File: src/rtl/filter_mac_5x5.sv
// Sequential 5x5 signed fixed-point MAC: snapshots filter and window on start, one product per clock.
// Optional macro FILTER_MAC_RELU_EN clamps negative results to zero in the output stage.
module filter_mac_5x5 #(
  parameter int FRAC_BITS = 8,
  parameter int ACC_W     = 40
) (
  input  logic                    clk,
  input  logic                    rst,
  input  logic                    start,
  input  logic [4:0][4:0][15:0]   filter,
  input  logic [4:0][4:0][15:0]   window,
  output logic signed [15:0]      result,
  output logic                    done,
  output logic                    busy
);

  localparam logic [1:0] IDLE   = 2'd0;
  localparam logic [1:0] MAC    = 2'd1;
  localparam logic [1:0] FINISH = 2'd2;

  localparam logic signed [ACC_W-1:0] SAT_MAX = {{(ACC_W-16){1'b0}}, 16'h7fff};
  localparam logic signed [ACC_W-1:0] SAT_MIN = {{(ACC_W-16){1'b1}}, 16'h8000};

  logic [1:0]               state;
  logic [2:0]               row;
  logic [2:0]               col;
  logic signed [ACC_W-1:0]  acc;
  logic [4:0][4:0][15:0]    f_reg;
  logic [4:0][4:0][15:0]    w_reg;

  logic signed [31:0]       prod;
  logic signed [ACC_W-1:0]  shifted;
  logic signed [15:0]       sat_val;
  logic signed [15:0]       out_val;

  assign prod    = $signed(f_reg[row][col]) * $signed(w_reg[row][col]);
  assign shifted = acc >>> FRAC_BITS;

  always_comb begin
    sat_val = shifted[15:0];
    if (shifted > SAT_MAX)
      sat_val = 16'sh7fff;
    else if (shifted < SAT_MIN)
      sat_val = -16'sh8000;
  end

`ifdef FILTER_MAC_RELU_EN
  assign out_val = sat_val[15] ? 16'sd0 : sat_val;
`else
  assign out_val = sat_val;
`endif

  // Operand copies need no reset; they are always reloaded before use.
  always_ff @(posedge clk) begin
    if (state == IDLE && start) begin
      f_reg <= filter;
      w_reg <= window;
    end
  end

  always_ff @(posedge clk or posedge rst) begin
    if (rst) begin
      state  <= IDLE;
      result <= 16'sd0;
      done   <= 1'b0;
      busy   <= 1'b0;
      acc    <= '0;
      row    <= 3'd0;
      col    <= 3'd0;
    end else begin
      done <= 1'b0;
      case (state)
        IDLE: begin
          if (start) begin
            acc   <= '0;
            row   <= 3'd0;
            col   <= 3'd0;
            busy  <= 1'b1;
            state <= MAC;
          end
        end
        MAC: begin
          acc <= acc + {{(ACC_W-32){prod[31]}}, prod};
          // Row-major walk; the last tap moves straight to the output stage.
          if (col == 3'd4) begin
            col <= 3'd0;
            if (row == 3'd4)
              state <= FINISH;
            else
              row <= row + 3'd1;
          end else begin
            col <= col + 3'd1;
          end
        end
        FINISH: begin
          result <= out_val;
          done   <= 1'b1;
          busy   <= 1'b0;
          state  <= IDLE;
        end
        default: begin
          state <= IDLE;
          busy  <= 1'b0;
        end
      endcase
    end
  end

endmodule
File: config.mk
export PLATFORM = ihp-sg13g2
export DESIGN_NAME = filter_mac_5x5
export DESIGN_NICKNAME = d
export VERILOG_FILES = /design/src/rtl/filter_mac_5x5.sv
export SDC_FILE = /design/constraint.sdc
export NUM_CORES = 2
export LEC_CHECK = 0
export BUFFER_PORTS_ARGS = -buffer_cell sg13g2_buf_2
export CORE_MARGIN = 22
export CORE_UTILIZATION = 59
export CTS_BUF_LIST = sg13g2_buf_16
export CTS_CLUSTER_DIAMETER = 30
export DETAILED_ROUTE_END_ITERATION = 6
export GPL_TIMING_DRIVEN = 0
export PLACE_DENSITY = 0.84
export SYNTH_ARGS = -nofsm -noshare
export SYNTH_HDL_FRONTEND = slang
export SYNTH_SLANG_ARGS = --single-unit
export TNS_END_PERCENT = 50
File: constraint.sdc
create_clock -name clk -period 7.9 [get_ports clk]
set_input_delay 0.79 -clock clk [delete_from_list [all_inputs] [get_ports clk]]
set_output_delay 0.79 -clock clk [all_outputs]
set_load 0.03 [all_outputs]
## Word level (Yosys, flattened, before mapping)

Index checks and enable logic that the tools add are counted.

- Add/sub/neg operators: 3
- $mul: 1
- Magnitude comparators: 4
- Eq/ne operators: 8
- Mux-type cells: 25
- Bitwise gates (word level): 1
- Reductions and logical operators: 7

Operators by type and width:

| kind | number |
|---|---|
| binary-select mux 80 bit (select 3 bit) | 2 |
| 2-to-1 mux 80 bit | 2 |
| binary-select mux 16 bit (select 3 bit) | 2 |
| one-hot mux 40 bit (2 select lines) | 1 |
| 2-to-1 mux 16 bit | 4 |
| adder 40 bit | 1 |
| 2-to-1 mux 40 bit | 1 |
| > comparator 32 x 16 -> 1 bit, second input constant | 1 |
| less-than comparator 32 x 16 -> 1 bit, second input constant | 1 |
| multiplier 16 x 16 -> 32 bit | 1 |
| 2-to-1 mux 3 bit | 4 |
| one-hot mux 3 bit (2 select lines) | 2 |
| less-than comparator 3 x 4 -> 1 bit, second input constant | 2 |
| != test 2 bit, second input constant | 4 |
| adder 3 x 1 -> 3 bit, second input constant | 2 |
| equality test 3 bit, second input constant | 2 |
| 2-to-1 mux 2 bit | 3 |
| one-hot mux 2 bit (2 select lines) | 1 |
| AND reduction 2 bit | 2 |
| AND reduction 4 bit | 1 |
| AND reduction 3 bit | 1 |
| equality test 2 x 1 -> 1 bit, second input constant | 1 |
| equality test 2 bit, second input constant | 1 |
| logical NOT 2 bit | 1 |
| 5 further kinds | 6 |

- Register bits after elaboration: 866
- Bits of input ports: 803
- Output and inout port bits: 18
- Word-level logic and storage cells: 106

## Logic depth before layout (Yosys ltp)

- Depth in word-level cells: 7
- Depth in mapped cells: 60

## Least setup slack after synthesis

OpenSTA, ideal clock, no wires.

- Kind: register to register
- Start: register row[1]
- End: register acc[38]
- Setup time: 119 ps
- Arrival time: 6210 ps
- Setup slack: 1571 ps
- Stages on the path, launching flop included: 55
- Clock period less this slack: 6329 ps
- Cell sequence: dfrbpq_1 > buf_8 > buf_8 > buf_4 > mux2_1 > a221oi_1 > a21o_1 > buf_4 > buf_4 > and2_1 > buf_2 > a221oi_1 > o21ai_1 > a21o_1 > buf_2 > nand3_1 > a21o_1 > buf_1 > [... 19 more ...] > buf_4 > or2_1 > mux2_1 > nor4_1 > xnor2_1 > a221oi_1 > nor3_2 > a21o_1 > a21o_1 > a22oi_1 > a21oi_1 > or3_1 > buf_8 > o21ai_1 > nand2b_1 > a221oi_1 > mux2_1 > a21o_1

- Word-level cells in the longest chain between the ends: 7
- Elaborated cells on any way between the ends: 11

RTL lines:

| what | RTL line | source |
|---|---|---|
| start, declared | 25 | `logic [2:0] row;` |
| start signal, assigned | 90 | `row <= row + 3'd1;` |
| binary-select mux 80 bit (select 3 bit) | 36 | `assign prod = $signed(f_reg[row][col]) * $signed(w_reg[row][col]);` |
| 2-to-1 mux 80 bit (not written as such) | 36 |  |
| binary-select mux 16 bit (select 3 bit) | 36 |  |
| 2-to-1 mux 16 bit (not written as such) | 36 |  |
| multiplier 16 x 16 -> 32 bit (*) | 36 |  |
| adder 40 bit (*) | 83 | `acc <= acc + {{(ACC_W-32){prod[31]}}, prod};` |
| one-hot mux 40 bit (2 select lines) (*) | 72 | `case (state)` |
| end signal, assigned | 83 |  |
| end, declared | 27 | `logic signed [ACC_W-1:0] acc;` |

Mark *: on every way between the ends. The rest lies on a longest branch, timed or not. The select of a mux whose other input is x is not followed.
A chain may end at the register's enable or synchronous reset.

## Worst setup path after layout

- Start: register row[2]
- End: register acc[39]

Same word-level chain as after synthesis.

==> reports/results.txt <==
initial core utilization - 0.595
design area - 142000 sq um
RePlAce Congestion - 0.659
Crit path top cell by count - buf_1
Filler cells - 4882
WHS - 0.284 ns
CP Data Required Time - 8.19 ns
proportion of layout cells with a drive suffix above 1 - 0.226
1st-pass router iterations - 7
port bufs - 820
IO Pins - 821
critical path arrival - 8.86 ns
Max-Cap Viols - 0
clock root buffer - buf_16
Largest delay share family, worst path - compound AO/OA/AOI/OAI gates
H-tree depth - 6
Max Root-Sink Buffers - 4
Core Area - 174000 sq um
area grow syn2layout - 37.2%
Hold Crit Depth - 2
Sequential Area - 42400 sq um
endpoints failing setup - 13
min Tclk post-route - 8.57 ns
Total Routed Length - 511 mm
Remaining DRCs - 212
Hold Startpoint - result[5]$_DFFE_PP0P_
failing checks - DRC, fanout limit, setup timing
FMAX - 0.117 GHz
fin nets - 9370
hold buffer count at CTS - 0
Critical Path Sink Type - flip-flop
Die Footprint - 215000 sq um
Largest stage delay, worst path - 0.49 ns
number of DRC markers in iteration 0 - 14259
vias in the first global route - 60005
Yosys cell types - 41
synthesized cell area - 104000 sq um
Routed Antenna Nets - 0
tap cells - 0
Avg Inst Size Synth - 17.3 sq um
routed len/inst - 58.4 um
crit path launch type - flip-flop
Mapped Cells - 6001
Metal3 wire length - 173 mm
Crit Path Class - reg2reg
setup TNS - -6.40 ns
FF+latch count, synth - 866
Slew HR - 0.706
CTS Buf Count - 319
pins over their fanout limit - 3
final hold violations - 0
RR Startpoint - row[2]$_DFFE_PP0P_
area of the multi-input gates - 54500 sq um
total number of vias - 72843
Vias/cell - 8.33
grt ovf - 0
Post-Place Cell Area - 119000 sq um
actual slew at the worst max-slew pin - 0.738 ns
Final Slew Violations - 0
Reg-to-Reg End - acc[39]$_DFFE_PP0P_
Hold Crit Class - reg2reg
reg2reg setup slack - -0.67 ns
# rows - 110
clk slew on worst S/H paths - 0.02 ns
status - complete, but fails checks
FF-to-FF path depth - 61
CTS tree - done
Clock Latency Late Sink - 0.68 ns
Hold Crit Endpoint - result[5]$_DFFE_PP0P_
YS warnings - 1
CP max FO - 8
Clock Skews - 0.280 ns
first-pass GRT wire length - 607 mm
Tcrit/Tclk final - 1.08
PnR worst setup slack - -0.667 ns
largest net degree at the start of global routing - 17
worst path bufs/invs - 22
initial antenna violation count - 6
DIE WIDTH - 463 um
hpwl dp - 313 mm
wl on Metal2 - 177 mm
slowest CP cell - nand4_1
fin util - 0.816
GRT Total Usage - 0.266
Die Y - 463 um
Seq/Total Area, Yosys - 0.409
# clock sinks - 866
routed wl Metal4 - 134 mm
RSZ-0062 raised after global routing - true
[how the worst max path moves through the flow]
stage	from	endpoint	slack, ns	cells after the start
final	row[2]$_DFFE_PP0P_	acc[39]$_DFFE_PP0P_	-0.67	61
after global routing	row[2]$_DFFE_PP0P_	acc[36]$_DFFE_PP0P_	-0.72	64
after CTS	row[1]$_DFFE_PP0P_	acc[38]$_DFFE_PP0P_	0.003	61
after detailed placement	row[2]$_DFFE_PP0P_	acc[36]$_DFFE_PP0P_	-2.29	60
after global placement	col[0]$_DFFE_PP0P_	acc[36]$_DFFE_PP0P_	-0.009	54
after floorplan	row[1]$_DFFE_PP0P_	acc[38]$_DFFE_PP0P_	1.57	54
[tightest hold or removal path, delay by kind of cell (launching register included)]
family / cells / cell delay [ns]
flip-flops: 1 / 0.17
AND/OR/NAND/NOR: 1 / 0.04
AO/OA/AOI/OAI: 1 / 0.04
[area by class of cell]
| type | count | area share |
|---|---|---|
| multi-input cells | 4401 | 0.384 |
| clock inverters | 151 | 0.00810 |
| diodes | 7 | 0.000268 |
| flip-flops and latches | 866 | 0.298 |
| repair buffers | 1467 | 0.104 |
| clock buffers | 339 | 0.108 |
| inverters | 116 | 0.00458 |
| plain buffers | 596 | 0.0524 |
| tie cells | 800 | 0.0408 |
[logic make-up (layout without fill, tap and decap cells)]
logic type,count (synthesis),count (layout),synth area share
muxes,1099,1099,0.196
other,1,807,0.0000700
buffers and inverters,733,2669,0.0709
xor gates and xnor gates,521,521,0.0730
and+or+nand+nor,1652,1652,0.138
DFF,866,866,0.409
AOI/OAI and AO/OA,1129,1129,0.113
[per-stage QoR]
step           setup slack, ns  instances
2_1_floorplan             1.57       6800
3_3_place_gp          -0.00862       7620
3_5_place_dp             -2.29       7934
4_1_cts                0.00299       8537
5_1_grt                 -0.716       8739
6_report                -0.667       8743
[routing by layer]
metal	share of wire	GRT usage	vias up
Metal5	0.052	0.0177	-
Metal4	0.26	0.157	3104
Metal3	0.34	0.362	10579
Metal2	0.35	0.561	32967
Metal1	-	-	26193
[cell usage after synthesis]
library cell  instances  area share
mux2_1             1078        0.19
dfrbpq_1            866        0.41
nand2_1             536       0.038
o21ai_1             406       0.036
xnor2_1             396       0.055
buf_1               332       0.023
nor2_1              319       0.022
a21oi_1             285       0.025
a22oi_1             189       0.020
nand3_1             187       0.016
a21o_1              140       0.017
xor2_1              125       0.018
buf_2               121       0.011
inv_1               113      0.0059
and2_1              108      0.0095
a221oi_1             95       0.013
nand2b_1             95      0.0083
buf_4                90       0.013
buf_8                67       0.015
nor3_1               64      0.0056
nor2b_1              61      0.0053
nand4_1              54      0.0057
or2_1                42      0.0037
or3_1                41      0.0050
and3_1               40      0.0049
nor4_1               30      0.0032
mux4_1               21      0.0077
and4_1               17      0.0024
nand3b_1             15      0.0018
a21oi_2              13      0.0018
or4_1                10      0.0014
nor3_2                8      0.0013
buf_16                7      0.0031
nand2_2               7     0.00074
nor4_2                7      0.0015
nor2b_2               5     0.00061
inv_2                 3     0.00021
nand2b_2              3     0.00042
nor2_2                3     0.00032
a21o_2                1     0.00014
tiehi                 1    0.000070
[cells in the final DEF, fill, tap and decap left out, drive strengths merged, types with 108 or more instances in the layout]
cell type	netlist	layout
a21oi	298	298
nand2	543	543
and2	108	108
nand3	187	187
o21ai	406	406
buf	617	2402
dfrbpq	866	866
xor2	125	125
xnor2	396	396
tiehi	1	800
a22oi	189	189
inv	116	267
mux2	1078	1078
a21o	141	141
nor2	322	322
[repair_timing]
item / in CTS / in global routing
setup endpoints to repair: 25 / 14
setup buffers: 113 / 227
resized for setup: 251 / 398
pin swaps: 115 / 300
Power is left out: the tool's default activity adds up to more than one toggle a clock period on the data nets, which glitch-free logic cannot reach.
